This design was run with modified .lib files in place of the original ASAP7 PDK's. Gate delays, capacitances and power were changed (see the excerpt below), so these are not the results of the original ASAP7. The PDK's .lef, .gds and wire RC files are unchanged.

## src/rtl/gnrc_stream_pkg.sv

```systemverilog
// Shared constants and helpers for the FIFO-to-stream adapter.
// Buffer geometry and circular pointer increment.
package gnrc_stream_pkg;

    localparam int unsigned BUF_DEPTH = 3;
    localparam int unsigned PTR_W     = 2;

    function automatic logic [PTR_W-1:0] ptr_inc(input logic [PTR_W-1:0] p);
        return (p == PTR_W'(BUF_DEPTH - 1)) ? '0 : p + 1'b1;
    endfunction

endpackage

```

## src/rtl/gnrc_fifo2stream.sv

```systemverilog
// Read-side adapter: pulls words from a standard or FWFT FIFO and
// presents them as a fully registered valid/ready stream.
module gnrc_fifo2stream
    import gnrc_stream_pkg::*;
#(
    parameter int DW   = 32,
    parameter bit FWFT = 1'b0
) (
    input  logic          clk_i,
    input  logic          rst_ni,
    input  logic          flush_i,
    input  logic          fifo_empty_i,
    input  logic [DW-1:0] fifo_data_i,
    output logic          fifo_ren_o,
    output logic          m_valid_o,
    input  logic          m_ready_i,
    output logic [DW-1:0] m_data_o,
    output logic [1:0]    cnt_o
);

    logic [DW-1:0]    mem_q [BUF_DEPTH];
    logic [DW-1:0]    mem_d [BUF_DEPTH];
    logic [PTR_W-1:0] rptr_q, rptr_d;
    logic [PTR_W-1:0] wptr_q, wptr_d;
    logic [1:0]       occ_q, occ_d;
    logic             infl_q;
    logic             valid_q;
    logic [DW-1:0]    data_q;
    logic [2:0]       credit;
    logic             ren;
    logic             wr;
    logic             pop;

    // Credit counts in-flight reads so the buffer can never overflow
    // regardless of what the sink does this cycle.
    assign credit = {1'b0, occ_q} + {2'b00, infl_q};
    assign ren    = rst_ni & ~flush_i & ~fifo_empty_i
                  & (credit < 3'(BUF_DEPTH));
    assign wr     = ~flush_i & (FWFT ? ren : infl_q);
    assign pop    = valid_q & m_ready_i;

    always_comb begin
        mem_d  = mem_q;
        wptr_d = wptr_q;
        rptr_d = rptr_q;
        occ_d  = occ_q + {1'b0, wr} - {1'b0, pop};
        if (wr) begin
            mem_d[wptr_q] = fifo_data_i;
            wptr_d        = ptr_inc(wptr_q);
        end
        if (pop) begin
            rptr_d = ptr_inc(rptr_q);
        end
        if (flush_i) begin
            wptr_d = '0;
            rptr_d = '0;
            occ_d  = '0;
        end
    end

    always_ff @(posedge clk_i) begin
        if (!rst_ni) begin
            for (int i = 0; i < BUF_DEPTH; i++) begin
                mem_q[i] <= '0;
            end
            rptr_q  <= '0;
            wptr_q  <= '0;
            occ_q   <= '0;
            infl_q  <= 1'b0;
            valid_q <= 1'b0;
            data_q  <= '0;
        end else begin
            mem_q   <= mem_d;
            rptr_q  <= rptr_d;
            wptr_q  <= wptr_d;
            occ_q   <= occ_d;
            infl_q  <= FWFT ? 1'b0 : ren;
            valid_q <= (occ_d != 2'd0);
            data_q  <= mem_d[rptr_d];
        end
    end

    assign fifo_ren_o = ren;
    assign m_valid_o  = valid_q;
    assign m_data_o   = data_q;
    assign cnt_o      = occ_q + {1'b0, infl_q};

endmodule

```

## config.mk

```make
export PLATFORM = asap7
export DESIGN_NAME = gnrc_fifo2stream
export DESIGN_NICKNAME = d
export VERILOG_FILES = /design/src/rtl/gnrc_stream_pkg.sv /design/src/rtl/gnrc_fifo2stream.sv
export SDC_FILE = /design/constraint.sdc
export NUM_CORES = 1
export LEC_CHECK = 0
export BUFFER_PORTS_ARGS = -buffer_cell BUFx2_ASAP7_75t_R
export CAP_MARGIN = 20
export CELL_PAD_IN_SITES_DETAIL_PLACEMENT = 0
export CELL_PAD_IN_SITES_GLOBAL_PLACEMENT = 2
export CORE_MARGIN = 3
export CORE_UTILIZATION = 39
export CORNER = TC
export DETAILED_ROUTE_END_ITERATION = 12
export PLACE_DENSITY_LB_ADDON = 0.2
export SLEW_MARGIN = 20
export SYNTH_ARGS = -nofsm -noshare
export SYNTH_HDL_FRONTEND = slang
export SYNTH_SLANG_ARGS = --single-unit
export TC_NLDM_LIB_FILES = /design/modified/asap7sc7p5t_AO_RVT_TT_nldm_211120.lib /design/modified/asap7sc7p5t_INVBUF_RVT_TT_nldm_220122.lib /design/modified/asap7sc7p5t_OA_RVT_TT_nldm_211120.lib /design/modified/asap7sc7p5t_SIMPLE_RVT_TT_nldm_211120.lib /design/modified/asap7sc7p5t_SEQ_RVT_TT_nldm_220123.lib
```

## constraint.sdc

```tcl
# times in ps, capacitances in fF
create_clock -name clk_i -period 480 [get_ports clk_i]
set_clock_uncertainty 15 [all_clocks]
set_input_delay 48 -clock clk_i [delete_from_list [all_inputs] [get_ports clk_i]]
set_output_delay 48 -clock clk_i [all_outputs]
set_load 2 [all_outputs]
```

## asap7_excerpts/config.mk

```make
# Excerpt of asap7/config.mk
# The design's config.mk overrides what is set with ?=.
export DONT_USE_CELLS          = *x1p*_ASAP7* *xp*_ASAP7*
export DONT_USE_CELLS          += SDF* ICG*
export PLACE_DENSITY ?= 0.60
export MIN_ROUTING_LAYER       ?= M2
export MIN_CLK_ROUTING_LAYER   ?= M4
export MAX_ROUTING_LAYER       ?= M7
```

## asap7_excerpts/tech.lef

```lef
# Excerpt of asap7/lef/asap7_tech_1x_201209.lef
LAYER M1
  TYPE ROUTING ;
  DIRECTION VERTICAL ;
  PITCH 0.036 ;
  WIDTH 0.018 ;
END M1
LAYER M2
  TYPE ROUTING ;
  DIRECTION HORIZONTAL ;
  WIDTH 0.018 ;
  PITCH 0.045 0.036 ;
END M2
LAYER M3
  TYPE ROUTING ;
  DIRECTION VERTICAL ;
  PITCH 0.036 ;
  WIDTH 0.018 ;
END M3
LAYER M4
  TYPE ROUTING ;
  DIRECTION HORIZONTAL ;
  PITCH 0.048 ;
  WIDTH 0.024 ;
END M4
LAYER M5
  TYPE ROUTING ;
  DIRECTION VERTICAL ;
  PITCH 0.048 ;
  WIDTH 0.024 ;
END M5
LAYER M6
  TYPE ROUTING ;
  DIRECTION HORIZONTAL ;
  PITCH 0.064 ;
  WIDTH 0.032 ;
END M6
LAYER M7
  TYPE ROUTING ;
  DIRECTION VERTICAL ;
  PITCH 0.064 ;
  WIDTH 0.032 ;
  TYPE ROUTING ;
  DIRECTION VERTICAL ;
END M7
# Excerpt of asap7/lef/asap7sc7p5t_28_R_1x_220121a.lef
SITE asap7sc7p5t
  CLASS CORE ;
  SIZE 0.054 BY 0.270 ;
END asap7sc7p5t
```

## asap7_excerpts/setRC.tcl

```tcl
# Excerpt of asap7/setRC.tcl
# Resistance in kohm and capacitance in fF, per um of wire. Final timing uses extracted values instead.
set_layer_rc -layer M2 -resistance 4.62311E-02 -capacitance 1.84542E-01
set_layer_rc -layer M3 -resistance 3.63251E-02 -capacitance 1.53955E-01
set_layer_rc -layer M4 -resistance 2.03083E-02 -capacitance 1.89434E-01
set_layer_rc -layer M5 -resistance 1.93005E-02 -capacitance 1.71593E-01
set_layer_rc -layer M6 -resistance 1.18619E-02 -capacitance 1.76146E-01
set_layer_rc -layer M7 -resistance 1.25311E-02 -capacitance 1.47030E-01
set_wire_rc -signal -resistance 3.23151E-02 -capacitance 1.73323E-01
set_wire_rc -clock -resistance 5.13971E-02 -capacitance 1.44549E-01
```

## asap7_excerpts/modified/cells.lib

```liberty
/* modified .lib: these are not the original PDK's values */
/* Excerpt of the modified library that the flow read. It holds, for a selection of cell families,
   the type with the most instances after synthesis (run 1). It also covers part of the worst setup
   path after layout (run 1). Some of that path's arcs have their delay table, with only the index
   points near the path's slews and loads. Of an arc's conditions, only those that set its delay on
   the path are kept. The other tables are samples, cut to their first index points. Units and
   nominal conditions, the same in each file, are given once. Other cells, attributes and tables are
   omitted. */
/* /design/modified/asap7sc7p5t_AO_RVT_TT_nldm_211120.lib (modified) */
library (asap7sc7p5t_AO_RVT_TT_nldm_211120) {
  delay_model : table_lookup;
  capacitive_load_unit (1,ff);
  leakage_power_unit : "1pW";
  time_unit : "1ps";
  voltage_unit : "1V";
  nom_voltage : 0.7;
  lu_table_template (delay_template_7x7_x1) {
    variable_1 : input_net_transition;
    variable_2 : total_output_net_capacitance;
  }
  cell (AO32x1_ASAP7_75t_R) {
    area : 0.11664;
    leakage_power () {
      value : 212.917;
    }
    pin (Y) {
      direction : output;
      function : "(A1 * A2 * A3) + (B1 * B2)";
      max_capacitance : 46.08;
      timing () {
        related_pin : "A2";
        timing_sense : positive_unate;
        timing_type : combinational;
        when : "(A1 * A3 * B1 * !B2)";
        cell_fall (delay_template_7x7_x1) {
          index_1 ("20, 40");
          index_2 ("0.72, 1.44");
          values ( \
            "54.7768, 60.6616", \
            "63.4756, 69.375" \
          );
        }
      }
    }
    pin (A1) {
      direction : input;
      capacitance : 0.351679;
      rise_capacitance : 0.348958;
      fall_capacitance : 0.351679;
    }
    pin (A2) {
      direction : input;
      capacitance : 0.29181;
      rise_capacitance : 0.29181;
      fall_capacitance : 0.289227;
    }
    pin (A3) {
      direction : input;
      capacitance : 0.325729;
      rise_capacitance : 0.325729;
      fall_capacitance : 0.322736;
    }
    pin (B1) {
      direction : input;
      capacitance : 0.310136;
      rise_capacitance : 0.310136;
      fall_capacitance : 0.310126;
    }
    pin (B2) {
      direction : input;
      capacitance : 0.280793;
      rise_capacitance : 0.280793;
      fall_capacitance : 0.276832;
    }
  }
}
/* /design/modified/asap7sc7p5t_INVBUF_RVT_TT_nldm_220122.lib (modified) */
library (asap7sc7p5t_INVBUF_RVT_TT_nldm_211120) {
  lu_table_template (delay_template_7x7_x1) {
    variable_1 : input_net_transition;
    variable_2 : total_output_net_capacitance;
  }
  cell (BUFx3_ASAP7_75t_R) {
    area : 0.08748;
    leakage_power () {
      value : 221.007;
    }
    pin (Y) {
      direction : output;
      function : "A";
      max_capacitance : 92.16;
    }
    pin (A) {
      direction : input;
      capacitance : 0.528856;
      rise_capacitance : 0.528856;
      fall_capacitance : 0.528835;
    }
  }
  cell (BUFx6f_ASAP7_75t_R) {
    area : 0.1458;
    pin (Y) {
      direction : output;
      function : "A";
      max_capacitance : 184.32;
      timing () {
        related_pin : "A";
        timing_sense : positive_unate;
        timing_type : combinational;
        cell_fall (delay_template_7x7_x1) {
          index_1 ("20, 40");
          index_2 ("23.04, 46.08");
          values ( \
            "44.8169, 61.7203", \
            "53.1452, 70.0263" \
          );
        }
      }
    }
    pin (A) {
      direction : input;
      capacitance : 1.01041;
      rise_capacitance : 1.00942;
      fall_capacitance : 1.01041;
    }
  }
  cell (INVx1_ASAP7_75t_R) {
    area : 0.04374;
    leakage_power () {
      value : 104.876;
    }
    pin (Y) {
      direction : output;
      function : "!A";
      max_capacitance : 46.08;
      timing () {
        related_pin : "A";
        timing_sense : negative_unate;
        timing_type : combinational;
        cell_rise (delay_template_7x7_x1) {
          index_1 ("5, 10, 20");
          index_2 ("0.72, 1.44");
          values ( \
            "10.637, 15.1555", \
            "13.397, 17.8885", \
            "17.8535, 23.5136" \
          );
        }
      }
    }
    pin (A) {
      direction : input;
      capacitance : 0.526939;
      rise_capacitance : 0.526939;
      fall_capacitance : 0.5267;
    }
  }
}
/* /design/modified/asap7sc7p5t_OA_RVT_TT_nldm_211120.lib (modified) */
library (asap7sc7p5t_OA_RVT_TT_nldm_211120) {
  lu_table_template (delay_template_7x7_x1) {
    variable_1 : input_net_transition;
    variable_2 : total_output_net_capacitance;
  }
  power_lut_template (power_template_7x7_x1) {
    variable_1 : input_transition_time;
    variable_2 : total_output_net_capacitance;
  }
  cell (OA21x2_ASAP7_75t_R) {
    area : 0.10206;
    leakage_power () {
      value : 270.289;
    }
    pin (Y) {
      direction : output;
      function : "(A1 * B) + (A2 * B)";
      max_capacitance : 92.16;
      timing () {
        related_pin : "A1";
        timing_sense : positive_unate;
        timing_type : combinational;
        cell_rise (delay_template_7x7_x1) {
          index_1 ("5, 10, 20");
          index_2 ("1.44, 2.88");
          values ( \
            "27.9764, 32.8679", \
            "29.9936, 34.8818", \
            "34.3842, 39.1982" \
          );
        }
      }
      internal_power () {
        related_pin : "B";
        when : "(!A1 * A2)";
        rise_power (power_template_7x7_x1) {
          index_1 ("5, 10");
          index_2 ("1.44, 2.88");
          values ( \
            "0.13044, 0.136744", \
            "0.127659, 0.133773" \
          );
        }
      }
    }
    pin (A1) {
      direction : input;
      capacitance : 0.521403;
      rise_capacitance : 0.514316;
      fall_capacitance : 0.521403;
    }
    pin (A2) {
      direction : input;
      capacitance : 0.549798;
      rise_capacitance : 0.548889;
      fall_capacitance : 0.549798;
    }
    pin (B) {
      direction : input;
      capacitance : 0.538295;
      rise_capacitance : 0.538295;
      fall_capacitance : 0.531204;
    }
  }
}
/* /design/modified/asap7sc7p5t_SIMPLE_RVT_TT_nldm_211120.lib (modified) */
library (asap7sc7p5t_SIMPLE_RVT_TT_nldm_211120) {
  lu_table_template (delay_template_7x7_x1) {
    variable_1 : input_net_transition;
    variable_2 : total_output_net_capacitance;
  }
  power_lut_template (power_template_7x7_x1) {
    variable_1 : input_transition_time;
    variable_2 : total_output_net_capacitance;
  }
  cell (AND2x2_ASAP7_75t_R) {
    area : 0.08748;
    leakage_power () {
      value : 286.091;
    }
    pin (Y) {
      direction : output;
      function : "(A * B)";
      max_capacitance : 92.16;
      timing () {
        related_pin : "B";
        timing_sense : positive_unate;
        timing_type : combinational;
        cell_fall (delay_template_7x7_x1) {
          index_1 ("80, 160");
          index_2 ("1.44, 2.88, 5.76");
          values ( \
            "58.6995, 63.7088, 71.939", \
            "77.4758, 83.0763, 91.9115" \
          );
        }
      }
    }
    pin (A) {
      direction : input;
      capacitance : 0.405994;
      rise_capacitance : 0.405994;
      fall_capacitance : 0.394887;
    }
    pin (B) {
      direction : input;
      capacitance : 0.44211;
      rise_capacitance : 0.441861;
      fall_capacitance : 0.44211;
    }
  }
  cell (AND3x1_ASAP7_75t_R) {
    area : 0.08748;
    pin (Y) {
      direction : output;
      function : "(A * B * C)";
      max_capacitance : 46.08;
      timing () {
        related_pin : "C";
        timing_sense : positive_unate;
        timing_type : combinational;
        cell_fall (delay_template_7x7_x1) {
          index_1 ("40, 80, 160");
          index_2 ("1.44, 2.88");
          values ( \
            "42.299, 49.7449", \
            "53.63, 61.1129", \
            "68.904, 76.715" \
          );
        }
      }
    }
    pin (A) {
      direction : input;
      capacitance : 0.495394;
      rise_capacitance : 0.494846;
      fall_capacitance : 0.495394;
    }
    pin (B) {
      direction : input;
      capacitance : 0.464533;
      rise_capacitance : 0.464533;
      fall_capacitance : 0.454525;
    }
    pin (C) {
      direction : input;
      capacitance : 0.463924;
      rise_capacitance : 0.463924;
      fall_capacitance : 0.452993;
    }
  }
  cell (NAND2x1_ASAP7_75t_R) {
    area : 0.08748;
    leakage_power () {
      value : 161.487;
    }
    pin (Y) {
      direction : output;
      function : "(!A) + (!B)";
      max_capacitance : 46.08;
      timing () {
        related_pin : "A";
        timing_sense : negative_unate;
        timing_type : combinational;
        cell_rise (delay_template_7x7_x1) {
          index_1 ("5, 10, 20");
          index_2 ("0.72, 1.44");
          values ( \
            "12.0374, 15.4759", \
            "14.0273, 17.5786", \
            "18.2708, 21.7552" \
          );
        }
      }
    }
    pin (A) {
      direction : input;
      capacitance : 1.03969;
      rise_capacitance : 1.03969;
      fall_capacitance : 1.00167;
    }
    pin (B) {
      direction : input;
      capacitance : 1.03985;
      rise_capacitance : 1.03829;
      fall_capacitance : 1.03985;
    }
  }
  cell (NOR2x1_ASAP7_75t_R) {
    area : 0.08748;
    leakage_power () {
      value : 99.296;
    }
    pin (Y) {
      direction : output;
      function : "(!A * !B)";
      max_capacitance : 46.08;
      timing () {
        related_pin : "A";
        timing_sense : negative_unate;
        timing_type : combinational;
        cell_fall (delay_template_7x7_x1) {
          index_1 ("40, 80");
          index_2 ("2.88, 5.76, 11.52");
          values ( \
            "33.1167, 44.5858, 67.0016", \
            "44.6021, 59.9829, 84.1195" \
          );
        }
      }
      internal_power () {
        related_pin : "B";
        rise_power (power_template_7x7_x1) {
          index_1 ("5, 10, 20");
          index_2 ("0.72, 1.44, 2.88");
          values ( \
            "0.14141, 0.144182, 0.146173", \
            "0.136927, 0.141191, 0.142374", \
            "0.133849, 0.136121, 0.138646" \
          );
        }
      }
    }
    pin (A) {
      direction : input;
      capacitance : 0.821115;
      rise_capacitance : 0.790269;
      fall_capacitance : 0.821115;
    }
    pin (B) {
      direction : input;
      capacitance : 0.834088;
      rise_capacitance : 0.834088;
      fall_capacitance : 0.832062;
    }
  }
  cell (OR3x1_ASAP7_75t_R) {
    area : 0.08748;
    leakage_power () {
      value : 143.24;
    }
    pin (Y) {
      direction : output;
      function : "(A) + (B) + (C)";
      max_capacitance : 46.08;
      timing () {
        related_pin : "B";
        timing_sense : positive_unate;
        timing_type : combinational;
        cell_fall (delay_template_7x7_x1) {
          index_1 ("10, 20");
          index_2 ("0.72, 1.44, 2.88");
          values ( \
            "55.7127, 62.7046, 74.2833", \
            "60.3839, 67.3787, 78.9508" \
          );
        }
      }
    }
    pin (A) {
      direction : input;
      capacitance : 0.520528;
      rise_capacitance : 0.520528;
      fall_capacitance : 0.518683;
    }
    pin (B) {
      direction : input;
      capacitance : 0.486695;
      rise_capacitance : 0.476734;
      fall_capacitance : 0.486695;
    }
    pin (C) {
      direction : input;
      capacitance : 0.486946;
      rise_capacitance : 0.476056;
      fall_capacitance : 0.486946;
    }
  }
  cell (XNOR2x2_ASAP7_75t_R) {
    area : 0.16038;
    leakage_power () {
      value : 300.402;
    }
    pin (Y) {
      direction : output;
      function : "(A * B) + (!A * !B)";
      max_capacitance : 92.16;
      timing () {
        related_pin : "A";
        timing_sense : positive_unate;
        timing_type : combinational;
        when : "B";
        cell_rise (delay_template_7x7_x1) {
          index_1 ("5, 10, 20");
          index_2 ("1.44, 2.88, 5.76");
          values ( \
            "42.6772, 49.8796, 62.2484", \
            "44.9274, 52.1289, 64.5001", \
            "49.3088, 56.4863, 68.8116" \
          );
        }
      }
    }
    pin (A) {
      direction : input;
      capacitance : 0.914296;
      rise_capacitance : 0.910289;
      fall_capacitance : 0.914296;
    }
    pin (B) {
      direction : input;
      capacitance : 0.883927;
      rise_capacitance : 0.883927;
      fall_capacitance : 0.785624;
    }
  }
}
/* /design/modified/asap7sc7p5t_SEQ_RVT_TT_nldm_220123.lib (modified) */
library (asap7sc7p5t_SEQ_RVT_TT_nldm_220123) {
  lu_table_template (delay_template_7x7) {
    variable_1 : input_net_transition;
    variable_2 : total_output_net_capacitance;
  }
  power_lut_template (passive_power_template_7x1) {
    variable_1 : input_transition_time;
  }
  cell (DFFHQNx1_ASAP7_75t_R) {
    area : 0.2916;
    leakage_power () {
      value : 349.2;
    }
    pin (QN) {
      direction : output;
      function : "IQN";
      max_capacitance : 46.08;
      timing () {
        related_pin : "CLK";
        timing_sense : non_unate;
        timing_type : rising_edge;
        cell_rise (delay_template_7x7) {
          index_1 ("10, 20, 40");
          index_2 ("2.88, 5.76");
          values ( \
            "67.5706, 82.207", \
            "71.1553, 85.7929", \
            "77.1048, 91.7377" \
          );
        }
      }
    }
    pin (CLK) {
      direction : input;
      capacitance : 0.365547;
      rise_capacitance : 0.36534;
      fall_capacitance : 0.365547;
      internal_power () {
        when : "(!D * !QN)";
        fall_power (passive_power_template_7x1) {
          index_1 ("5, 10, 20");
          values ( \
            "0.338564, 0.336539, 0.333059" \
          );
        }
      }
    }
    pin (D) {
      direction : input;
      capacitance : 0.430293;
      rise_capacitance : 0.430293;
      fall_capacitance : 0.427894;
    }
    ff (IQN,IQNN) {
      clocked_on : "CLK";
      next_state : "!D";
    }
  }
}
```

The following results are with the modified .lib, not the original.
== Word level (Yosys, flattened, before mapping) ==
Index checks and enable logic that the tools add are counted.

* Logic and storage cells: 46
* Input port bits: 37
* Register bits after elaboration: 136

* Reduce and logical (&&, ||, !) cells: 3
* Add/subtract/negate cells: 6
* Bitwise operators: 10
* Mux-type cells: 12
* Order comparisons: 4
* Equal/unequal tests: 2

{| class="wikitable"
|+ Operators by type and width
! kind !! count
|-
| $bwmux 96 || 1
|-
| $mux 32 || 3
|-
| $mux 96 || 1
|-
| $bmux 32 s2 || 1
|-
| $demux 32 s2 || 1
|-
| $mux 2 || 5
|-
| $ge 3x3->1 const B || 2
|-
| $not 2->3 || 2
|-
| $and 1x1->1 || 5
|-
| $add 2x1->2 || 2
|-
| $add 2x1->2 const B || 2
|-
| $eq 2x2->1 const B || 2
|-
| $add 2x1->3 || 1
|-
| $lt 3x1->1 const B || 1
|-
| $lt 3x2->1 const B || 1
|-
| $not 1->1 || 3
|-
| $reduce_bool 2->1 || 1
|-
| $reduce_or 2->1 || 1
|-
| $sub 2x1->2 || 1
|-
| $logic_and 1x1->1 || 1
|}

== Logic depth before layout (Yosys ltp) ==
Gate-level depths: netlist (run 1).

* Depth after elaboration: 10
* Mapped depth: 9

== Least setup slack after synthesis (run 1) ==
Ideal clock, no wire load.

* Kind: register to register
* From: register wptr_q[0]
* To: register data_q[1] (netlist: m_data_o[1])
* Stages on the path, launching flop included: 10
* Arrival time: 386.0 ps
* Slack: 60.1 ps
* Buffers on the path: 4
* Library setup time: 18.9 ps
* Period minus slack after synthesis: 419.9 ps
* Cells stage by stage: DFFHQNx1 INVx1 OR4x2 BUFx12f BUFx12f NAND2x1 OA211x2 BUFx6f AO32x1 BUFx3

* Longest elaborated chain between the ends: 10

{| class="wikitable"
|+ RTL lines
! item !! RTL line !! text
|-
| start, declared || gnrc_fifo2stream.sv:24 || <nowiki>logic [PTR_W-1:0] wptr_q, wptr_d;</nowiki>
|-
| start signal, assigned || gnrc_fifo2stream.sv:75 || <nowiki>wptr_q <= wptr_d;</nowiki>
|-
| $not 2->3 (implied by the code) (*) || gnrc_fifo2stream.sv:48 || <nowiki>mem_d[wptr_q] = fifo_data_i;</nowiki>
|-
| $ge 3x3->1 (implied by the code) / $lt 3x1->1 (equally long branches) || gnrc_fifo2stream.sv:48 ||
|-
| $logic_and 1x1->1 (implied by the code) || gnrc_fifo2stream.sv:48 ||
|-
| $mux 32 (implied by the code) || gnrc_fifo2stream.sv:48 ||
|-
| $demux 32 s2 (*) || gnrc_fifo2stream.sv:48 ||
|-
| $bwmux 96 (*) || gnrc_fifo2stream.sv:48 ||
|-
| $mux 96 (*) || gnrc_fifo2stream.sv:47 || <nowiki>if (wr) begin</nowiki>
|-
| $bmux 32 s2 (*) || gnrc_fifo2stream.sv:79 || <nowiki>data_q <= mem_d[rptr_d];</nowiki>
|-
| $mux 32 (implied by the code) (*) (2 in series) || gnrc_fifo2stream.sv:79 ||
|-
| end signal, assigned || gnrc_fifo2stream.sv:79 ||
|-
| end, declared || gnrc_fifo2stream.sv:28 || <nowiki>logic [DW-1:0] data_q;</nowiki>
|}

Mark *: on every way between the ends. The rest lies on a longest branch, timed or not. The select of a mux whose other input is x is not followed.
A chain may end at the register's enable or synchronous reset.

== Worst setup path in the final report (run 1) ==
* From: register infl_q
* To: register data_q[21] (netlist: m_data_o[21])

* Longest elaborated chain between the ends: 5

{| class="wikitable"
|+ RTL lines
! item !! RTL line !! text
|-
| start, declared || gnrc_fifo2stream.sv:26 || <nowiki>logic infl_q;</nowiki>
|-
| start signal, assigned || gnrc_fifo2stream.sv:77 || <nowiki>infl_q <= FWFT ? 1'b0 : ren;</nowiki>
|-
| $and 1x1->1 || gnrc_fifo2stream.sv:39 || <nowiki>assign wr = ~flush_i & (FWFT ? ren : infl_q);</nowiki>
|-
| $mux 96 || gnrc_fifo2stream.sv:47 ||
|-
| $bmux 32 s2 || gnrc_fifo2stream.sv:79 ||
|-
| $mux 32 (implied by the code) (2 in series) || gnrc_fifo2stream.sv:79 ||
|}

No other way between the ends. The select of a mux whose other input is x is not followed.

== Cells and area after synthesis (run 1), for the excerpt's cell types ==
{| class="wikitable"
|+ Instances and area
! cell type !! count !! area of all instances (sq um)
|-
| DFFHQNx1 || 136 || 39.658
|-
| NOR2x1 || 70 || 6.124
|-
| OA21x2 || 68 || 6.940
|-
| OR3x1 || 63 || 5.511
|-
| INVx1 || 39 || 1.706
|-
| BUFx3 || 38 || 3.324
|-
| AND2x2 || 37 || 3.237
|-
| AND3x1 || 36 || 3.149
|-
| NAND2x1 || 34 || 2.974
|-
| BUFx6f || 33 || 4.811
|-
| AO32x1 || 32 || 3.732
|-
| XNOR2x2 || 3 || 0.481
|-
| types not in the excerpt (12) || 90 || 9.696
|-
| all cells || 679 || 91.344
|}

== Slew, load and delay along the final worst setup path (run 1) ==
Loads are pin plus wire capacitance. Wire resistance can move a delay away from a plain table lookup.

* Kind: register to register
* Clock arrival at the launching flip-flop: 106.4 ps

{| class="wikitable"
|+ Arc by arc
! cell type !! arc !! edges !! input wire delay (ps) !! input slew (ps) !! output load (fF) !! arc delay (ps) !! arrival at the output (ps)
|-
| DFFHQNx1 || CLK -> QN || rise -> rise || 0.0 || 18.3 || 5.38 || 83.0 || 189.5
|-
| NOR2x1 || A -> Y || rise -> fall || 0.4 || 65.3 || 6.71 || 57.7 || 247.6
|-
| AND3x1 || C -> Y || fall -> fall || 0.3 || 72.3 || 1.70 || 52.8 || 300.7
|-
| BUFx6f || A -> Y || fall -> fall || 0.2 || 24.0 || 38.52 || 50.0 || 350.8
|-
| AND2x2 || B -> Y || fall -> fall || 17.9 || 90.0 || 1.12 || 59.9 || 428.7
|-
| OR3x1 || B -> Y || fall -> fall || 0.1 || 17.3 || 0.46 || 56.6 || 485.3
|-
| AO32x1 || A2 -> Y || fall -> fall || 0.0 || 22.6 || 0.47 || 53.9 || 539.3
|}

* Arrival time: 539.3 ps
* Data required time: 561.5 ps
* Slack: 22.2 ps

The following results are with the modified .lib, not the original.
==> metrics.cfg, run 1 <==
[drt]
wl_per_cell_um=2.24
drt-initial-drc-count=130
first_pass_iters=4
routed_wl_um=1940
drt-m2-wl_um=821
drt.antenna.violating_nets=0
viasPerCell=6.99
drc_errors=0
dr_total_vias=6030
m3WireLength_um=842
route.m4.wl_um=202

[die]
ios=73
rows=55
start_util=0.404
die-height_um=21.3
die_area_um2=454
coreArea_um2=226
die_x_um=21.3

[placement]
placed_cells=764
gp_congestion=0.517
portBuffers=72
dp_hpwl_um=1210

[sta]
max_freq_mhz=2180
worst_pin_slew_ps=144
hold_violations=0
slew_headroom=0.549
slew_viol_final=0
rsz0062_at_grt=false
min_period_ps=458
setup_viol=0
finalSetupTns_ps=0
period_share=0.954

[final_layout]
diodes=0
final_cells=863
final_cell_mix=BUFx2 (138), DFFHQNx1 (136), NOR2x1 (70), OA21x2 (68), OR3x1 (63)
fillCellCount=1119
final_common_cell=BUFx2
layout-drive-gt1-share=0.442
syn_to_final_growth_pct=9.40
fin_util=0.442
nets=777

[min_path]
hold_class=in -> reg
hold-path-endpoint=infl_q
whs_path_depth=5
hold_path_startpoint=fifo_empty_i

[clocking]
clock_latency_ps=107
numCtsBuffers=17
postCtsHoldBufs=63
cts_setup_buffers=0
cts_buffer_depth=2
cts_tree=built
htreeDepth=4
post_cts_resized=0
cts_root_buf=BUFx4
clkTransAtPathRegs_ps=18
cts_sinks=136

[worst_setup_path]
max_stage_delay_ps=83
r2r_cells=6
crit_slowest_cell=DFFHQNx1
path_max_fanout=46
crit_chain=NOR2x1 > AND3x1 > BUFx6f > AND2x2 > OR3x1 > AO32x1
cp.required_ps=562
setup.worst_path.start_class=flop
end_kind=flop
arrival_ps=539
path_buf_inv=1
r2r_start=infl_q
cp_top_family=simple AND/OR/NAND/NOR gates
reg2reg_slack_ps=22
r2r-end=m_data_o[21]
critPathKind=reg -> reg

[power]
power.leakage_nw=151
irDropWorstVdd_mv=2.22
p_per_area_mw_per_mm2=5790

[status]
status=finished clean

[synth]
synthCells=679
ys_warn_count=1
ys_seq_elements=136
synth_cell_type_count=24
syn_area_um2=91.3
syn_nets=716
avgSynthCellArea_um2=0.135
yosysSeqAreaShare=0.434

[run]
drv_cap=0

[grt]
grt_overflow=0
grt_pass1_wl_um=2930
grt_max_degree=62
grt_usage=0.0505
grt_pass1_vias=5460

cells in the mapped netlist, drive strengths merged:
cell type / number / area, µm²
AND2: 37 / 3.24
AND3: 36 / 3.15
AND4: 1 / 0.102
AO21: 7 / 0.627
AO32: 32 / 3.73
AOI21: 1 / 0.117
BUF: 112 / 12.5
DFFHQN: 136 / 39.7
INV: 41 / 1.82
NAND2: 34 / 2.97
NOR2: 70 / 6.12
OA21: 68 / 6.94
OA211: 32 / 3.73
OR2: 1 / 0.0875
OR3: 63 / 5.51
OR4: 4 / 0.437
XNOR2: 3 / 0.481
XOR2: 1 / 0.160
metal layers:
layer,vias to the layer above,share of wire,track usage
M7,-,0,0
M6,0,0,0
M5,0,0.035,0.0163
M4,49,0.10,0.0256
M3,321,0.44,0.0892
M2,3298,0.42,0.117
M1,2362,-,-
area by class of cell:
class                      instances  area [µm²]  share of cell area
inverter                          41        1.82              0.0182
tap                              110        3.21              0.0321
multi-input combinational        390        37.4               0.374
timing repair buffer             154        11.8               0.118
clock buffer                      26        5.67              0.0568
clock inverter                     6       0.408             0.00409
sequential                       136        39.7               0.397
kinds of logic after synthesis:
family                    share of synthesized area
and+or+nand+nor                               0.237
buffers and inverters                         0.156
AOI/OAI and AO/OA                             0.166
DFF                                           0.434
xor gates and xnor gates                    0.00702
sequential cells by signal, summed over array words and instances, names as in the netlist:
| signal | cells |
|---|---|
| m_data_o | 32 |
| wptr_q | 2 |
| rptr_q | 2 |
| mem_q | 96 |
| occ_q | 2 |
| m_valid_o | 1 |
| infl_q | 1 |
worst max path at each step:
stage	from	to	slack (ps)	cells past startpoint
3_5_place_dp	m_ready_i	m_data_o[15]	29	7
4_1_cts	infl_q	m_data_o[15]	28	6
2_1_floorplan	wptr_q[0]	m_data_o[1]	60	9
3_3_place_gp	m_ready_i	m_data_o[12]	35	7
5_1_grt	infl_q	m_data_o[22]	4	6
6_report	infl_q	m_data_o[21]	22	6
through the flow:
stage | total power, mW | hold WS, ps | setup WS, ps | instance area [µm²]
6_report | 0.579 | 6.15 | 22.2 | 99.9
4_1_cts | 0.583 | 0.00866 | 27.9 | 99.6
3_5_place_dp | 0.247 | 62.1 | 28.7 | 89.0
5_1_grt | 0.596 | 1.16 | 3.69 | 99.9
3_3_place_gp | 0.247 | 61.6 | 35.2 | 89.0
2_1_floorplan | 0.236 | 49.1 | 60.1 | 91.3
worst min-delay path, stage by stage:
cell and delay (ps):
BUFx2 17, BUFx2 21, BUFx2 21, INVx1 12
AND3x1 23
where the power goes:
group	internal, mW	switching [mW]
clock network	0.216	0.116
registers	0.202	0.00188
logic	0.0209	0.0218
(Power assumes the default switching activity.)
==> run 2: changes to the inputs <==
--- a/config.mk
+++ b/config.mk
@@ -14,6 +14,7 @@
 export CORNER = TC
 export DETAILED_ROUTE_END_ITERATION = 12
 export PLACE_DENSITY_LB_ADDON = 0.2
+export RECOVER_POWER = 50
 export SLEW_MARGIN = 20
 export SYNTH_ARGS = -nofsm -noshare
 export SYNTH_HDL_FRONTEND = slang
The following results are with the modified .lib, not the original.
==> run 2 against run 1 <==
Against the previous run: largest cell class unchanged; power about the same; global-route usage unchanged; critical path type unchanged; design area about the same; clock power about the same.
==> metrics.cfg, run 2 (synthesized netlist as in run 1, its figures left out) <==
[status]
status=finished clean

[sta]
worst_pin_slew_ps=144  ; +0.0518 ps
slew_headroom=0.549  ; about the same
period_share=0.957  ; +0.00317
max_freq_mhz=2180  ; -0.33%
slew_viol_final=0  ; unchanged
min_period_ps=459  ; +1.52 ps
finalSetupTns_ps=0  ; unchanged
setup_viol=0  ; unchanged
hold_violations=0  ; unchanged
rsz0062_at_grt=false

[grt]
grt_usage=0.0505  ; unchanged
grt_pass1_vias=5460  ; unchanged
grt_pass1_wl_um=2930  ; unchanged
grt_max_degree=62  ; unchanged
grt_overflow=0  ; unchanged

[worst_setup_path]
startpoint=infl_q
reg2reg_slack_ps=21  ; -2 ps
cp_top_family=simple AND/OR/NAND/NOR gates
endpoint=m_data_o[21]
critPathKind=reg -> reg
path_depth=6  ; unchanged
r2r-end=m_data_o[21]
r2r_start=infl_q
setup.worst_path.start_class=flop
end_kind=flop
cp.required_ps=561  ; about the same
crit_slowest_cell=DFFHQNx1
max_stage_delay_ps=82  ; about the same
r2r_cells=6  ; unchanged
crit_chain=NOR2x1 > AND3x1 > BUFx6f > AND2x2 > OR3x1 > AO32x1
path_buf_inv=1  ; unchanged
arrival_ps=541  ; about the same
path_max_fanout=46  ; unchanged

[clocking]
clkTransAtPathRegs_ps=18  ; about the same
htreeDepth=4  ; unchanged
cts_root_buf=BUFx4
cts_tree=built
cts_buffer_depth=2  ; unchanged
numCtsBuffers=17  ; unchanged
post_cts_resized=0  ; unchanged
postCtsHoldBufs=63  ; unchanged
clock_latency_ps=107  ; about the same
cts_setup_buffers=0  ; unchanged
cts_sinks=136  ; unchanged

[drt]
routed_wl_um=1940  ; unchanged
drc_errors=0  ; unchanged
drt.antenna.violating_nets=0  ; unchanged
drt-initial-drc-count=119  ; -8.5%
first_pass_iters=4  ; unchanged
viasPerCell=6.97  ; -0.22%
dr_total_vias=6017  ; -0.22%
wl_per_cell_um=2.24  ; unchanged

[placement]
portBuffers=72  ; unchanged
dp_hpwl_um=1210  ; unchanged
gp_congestion=0.517  ; unchanged
dpl-instance-area_um2=89.0  ; unchanged

[run]
drv_cap=0  ; unchanged

[power]
power.leakage_nw=151  ; -0.25%
p_per_area_mw_per_mm2=5790  ; about the same
irDropWorstVdd_mv=2.22  ; about the same
finalPower_mw=0.578  ; about the same

[final_layout]
largest_reg_flops=96  ; unchanged
diodes=0  ; unchanged
fillCellCount=1122  ; +0.27%
layout-drive-gt1-share=0.441  ; -0.00133
seq_area_um2=39.7  ; unchanged
stdcell_area_um2=99.9  ; about the same
multiInputGateArea_um2=37.4  ; unchanged
top_register=mem_q
syn_to_final_growth_pct=9.32  ; about the same
final_cell_mix=BUFx2 (142), DFFHQNx1 (136), NOR2x1 (70), OA21x2 (68), OR3x1 (63)
nets=777  ; unchanged
final_common_cell=BUFx2

[min_path]
hold_path_startpoint=fifo_empty_i
hold_class=in -> reg
whs_path_depth=5  ; unchanged

[die]
die_area_um2=454  ; unchanged
rows=55  ; unchanged
start_util=0.404  ; unchanged
die-height_um=21.3  ; unchanged
ios=73  ; unchanged
coreArea_um2=226  ; unchanged
die_x_um=21.3  ; unchanged

[run 2: cell types whose count changed in the layout (fill, tap and decap cells not counted)]
| cell | change |
|---|---|
| BUFx2 | +4 |
| BUFx3 | -4 |
| INVx1 | +1 |
| INVx2 | -1 |
[run 2: layer usage]
layer / routed length (µm) / track usage
M7: 0 / 0
M6: 0 / 0
M5: 68 / 0.0163
M4: 204 / 0.0256
M3: 842 / 0.0892
M2: 820 / 0.117
[run 2: worst min path at each step]
stage	to	slack [ps]
2_1_floorplan	infl_q	49
3_3_place_gp	mem_q[63]	62
3_5_place_dp	mem_q[63]	62
4_1_cts	mem_q[0]	0.009
5_1_grt	infl_q	1
6_report	infl_q	6
[run 2: per-stage QoR]
step                 util  cells  hold WS, ps  setup slack, ps
finish              0.442    863         6.01             20.7
CTS                 0.441    859      0.00866             27.9
global route        0.442    863         1.16             4.95
detailed placement  0.393    764         62.1             28.7
global placement    0.393    764         61.6             35.2
floorplan               -    679         49.1             60.1
[run 2: report_power, final]
part / switching [mW] / total, mW / internal [mW]
Clock: 0.116 / 0.332 / 0.216
Sequential: 0.00185 / 0.204 / 0.202
Combinational: 0.0218 / 0.0428 / 0.0209
Total: 0.140 / 0.578 / 0.439
[run 2: layout make-up]
| cell class | count | share of cell area |
|---|---|---|
| inverter | 41 | 0.0181 |
| sequential | 136 | 0.397 |
| multi-input combinational | 390 | 0.375 |
| clock inverter | 6 | 0.00409 |
| timing repair buffer | 154 | 0.117 |
| clock buffer | 26 | 0.0568 |
| tap | 110 | 0.0321 |
[run 2: tightest hold or removal path: stages]
cell    delay [ps]
BUFx2           17
BUFx2           21
BUFx2           21
INVx1           12
AND3x1          23
==> run 3: changes to the inputs <==
--- a/config.mk
+++ b/config.mk
@@ -6,7 +6,6 @@
 export NUM_CORES = 1
 export LEC_CHECK = 0
 export BUFFER_PORTS_ARGS = -buffer_cell BUFx2_ASAP7_75t_R
-export CAP_MARGIN = 20
 export CELL_PAD_IN_SITES_DETAIL_PLACEMENT = 0
 export CELL_PAD_IN_SITES_GLOBAL_PLACEMENT = 2
 export CORE_MARGIN = 3
==> constraint.sdc (replaced) <==
# times in ps, capacitances in fF
create_clock -name clk_i -period 430 [get_ports clk_i]
set_clock_uncertainty 15 [all_clocks]
set_input_delay 43 -clock clk_i [delete_from_list [all_inputs] [get_ports clk_i]]
set_output_delay 43 -clock clk_i [all_outputs]
set_load 2 [all_outputs]
The following results are with the modified .lib, not the original.
==> run 3 against run 2 <==
Against the previous run: clock power about the same; core utilization is essentially flat; design area is essentially flat; critical path type unchanged.
==> metrics.cfg, run 3 (synthesized netlist as in run 1, its figures left out) <==
[worst_setup_path]
path_buf_inv=2  ; +1
arrival_ps=495  ; -46 ps
path_depth=5  ; -1
r2r_start=wptr_q[0]
crit_slowest_cell=OR4x2
setup.worst_path.start_class=flop
cp.required_ps=511  ; -50 ps
end_kind=flop
r2r_cells=5  ; -1
r2r-end=m_data_o[16]
cp_top_family=compound AO/OA/AOI/OAI gates
path_max_fanout=44  ; -4.3%
crit_chain=INVx1 > OR4x2 > BUFx10 > OA211x2 > AO32x1
critPathKind=reg -> reg
reg2reg_slack_ps=17  ; -4 ps
startpoint=wptr_q[0]
max_stage_delay_ps=97  ; +15 ps
endpoint=m_data_o[16]

[clocking]
cts_root_buf=BUFx4
cts_buffer_depth=2  ; unchanged
htreeDepth=4  ; unchanged
cts_tree=built
cts_sinks=136  ; unchanged
clkTransAtPathRegs_ps=19  ; about the same
clock_latency_ps=107  ; about the same
numCtsBuffers=17  ; unchanged

[power]
power.leakage_nw=151  ; +0.44%
clkPwrFrac=0.548  ; -0.026
irDropWorstVdd_mv=2.14  ; -3.8%
p_sw_mw=0.156  ; +12%
p_seq_frac=0.372  ; +0.020
power_frac_comb=0.080  ; +0.006
p_int_mw=0.454  ; +3.6%
p_per_area_mw_per_mm2=6110  ; +5.5%
finalPower_mw=0.610  ; +5.5%
switching_share=0.256  ; +0.0142

[die]
ios=73  ; unchanged
die_x_um=21.3  ; unchanged
rows=55  ; unchanged
die-height_um=21.3  ; unchanged
coreArea_um2=226  ; unchanged
die_area_um2=454  ; unchanged
start_util=0.404  ; unchanged

[sta]
max_freq_mhz=2420  ; +11%
slew_headroom=0.522  ; -0.0276
period_share=0.962  ; +0.00471
hold_violations=0  ; unchanged
rsz0062_at_grt=false
finalSetupTns_ps=0  ; unchanged
min_period_ps=413  ; -45.8 ps
slew_viol_final=0  ; unchanged
hold_slack_ps=6.64  ; +0.623 ps
worst_pin_slew_ps=153  ; +8.83 ps
setup_viol=0  ; unchanged

[final_layout]
final_common_cell=BUFx2
layout-drive-gt1-share=0.446  ; +0.00501
nets=782  ; +0.64%
final_cells=868  ; +0.58%
final_cell_mix=BUFx2 (144), DFFHQNx1 (135), NOR2x1 (70), OA21x2 (68), OR3x1 (63)
syn_to_final_growth_pct=9.31  ; about the same
fin_util=0.442  ; about the same
top_register=mem_q
fillCellCount=1171  ; +4.4%
diodes=0  ; unchanged
largest_reg_flops=96  ; unchanged

[grt]
grt_usage=0.0521  ; +0.00154
grt_pass1_wl_um=3010  ; +2.7%
grt_overflow=0  ; unchanged
grt_max_degree=47  ; -24%
grt_pass1_vias=5498  ; +0.70%

[drt]
drc_errors=0  ; unchanged
viasPerCell=6.87  ; -1.5%
dr_total_vias=5961  ; -0.93%
routed_wl_um=1960  ; +1.2%
drt-initial-drc-count=162  ; +36%
first_pass_iters=4  ; unchanged
drt.antenna.violating_nets=0  ; unchanged
wl_per_cell_um=2.26  ; +0.66%

[placement]
portBuffers=72  ; unchanged
gp_congestion=0.520  ; +0.58%
placed_cells=767  ; +0.39%
dp_hpwl_um=1240  ; +2.1%

[status]
status=finished clean

[run]
drv_cap=0  ; unchanged

[min_path]
hold_class=in -> reg

[run 3: power by group through the flow]
stage	clock network (mW)	logic [mW]	registers (mW)
floorplan	0	0.0286	0.235
global placement	0	0.0400	0.236
detailed placement	0	0.0400	0.236
CTS	0.340	0.0494	0.227
global route	0.353	0.0522	0.227
finish	0.335	0.0486	0.227
[run 3: how the worst min path moves through the flow]
stage | to | cells after the start | startpoint | slack (ps)
final | mem_q[91] | 4 | fifo_data_i[27] | 7
after global routing | mem_q[91] | 4 | fifo_data_i[27] | 0.8
after CTS | mem_q[90] | 4 | fifo_data_i[26] | 3
after detailed placement | mem_q[63] | 2 | mem_q[63] | 62
after global placement | mem_q[63] | 2 | mem_q[63] | 62
after floorplan | infl_q | 2 | fifo_empty_i | 44
[run 3: stage by stage]
| step | setup WS, ps | area [µm²] |
|---|---|---|
| 6_report | 16.5 | 99.8 |
| 5_1_grt | 0.199 | 99.8 |
| 4_1_cts | 6.71 | 99.6 |
| 3_5_place_dp | 16.6 | 89.2 |
| 3_3_place_gp | 20.2 | 89.2 |
| 2_1_floorplan | 10.1 | 91.3 |
[run 3: layout make-up]
class | instances | area [µm²] | area share
well taps | 110 | 3.21 | 0.0321
inverters | 41 | 1.81 | 0.0181
clock inverters | 8 | 0.583 | 0.00584
multi-input cells | 390 | 37.4 | 0.375
repair buffers | 159 | 12.3 | 0.124
clock buffers | 24 | 4.83 | 0.0483
flip-flops and latches | 136 | 39.7 | 0.397
[run 3: what timing repair did]
action,4_1_cts,5_1_grt
hold buffers,68,0
hold endpoints to repair,98,0
setup buffers,0,1
setup endpoints to repair,0,22
resized for setup,0,5
[run 3: worst reg2reg max path, stage delays in order (launching register included)]
cell      delay [ps]
DFFHQNx1          70
INVx1             24
OR4x2             98
BUFx10            55
OA211x2           83
AO32x1            58
[run 3: per-layer routing]
| metal | wire length, µm | share of wire | GRT usage |
|---|---|---|---|
| M4 | 174 | 0.089 | 0.0235 |
| M7 | 0 | 0 | 0 |
| M5 | 75 | 0.038 | 0.0191 |
| M3 | 835 | 0.43 | 0.0899 |
| M6 | 0 | 0 | 0 |
| M2 | 874 | 0.45 | 0.124 |
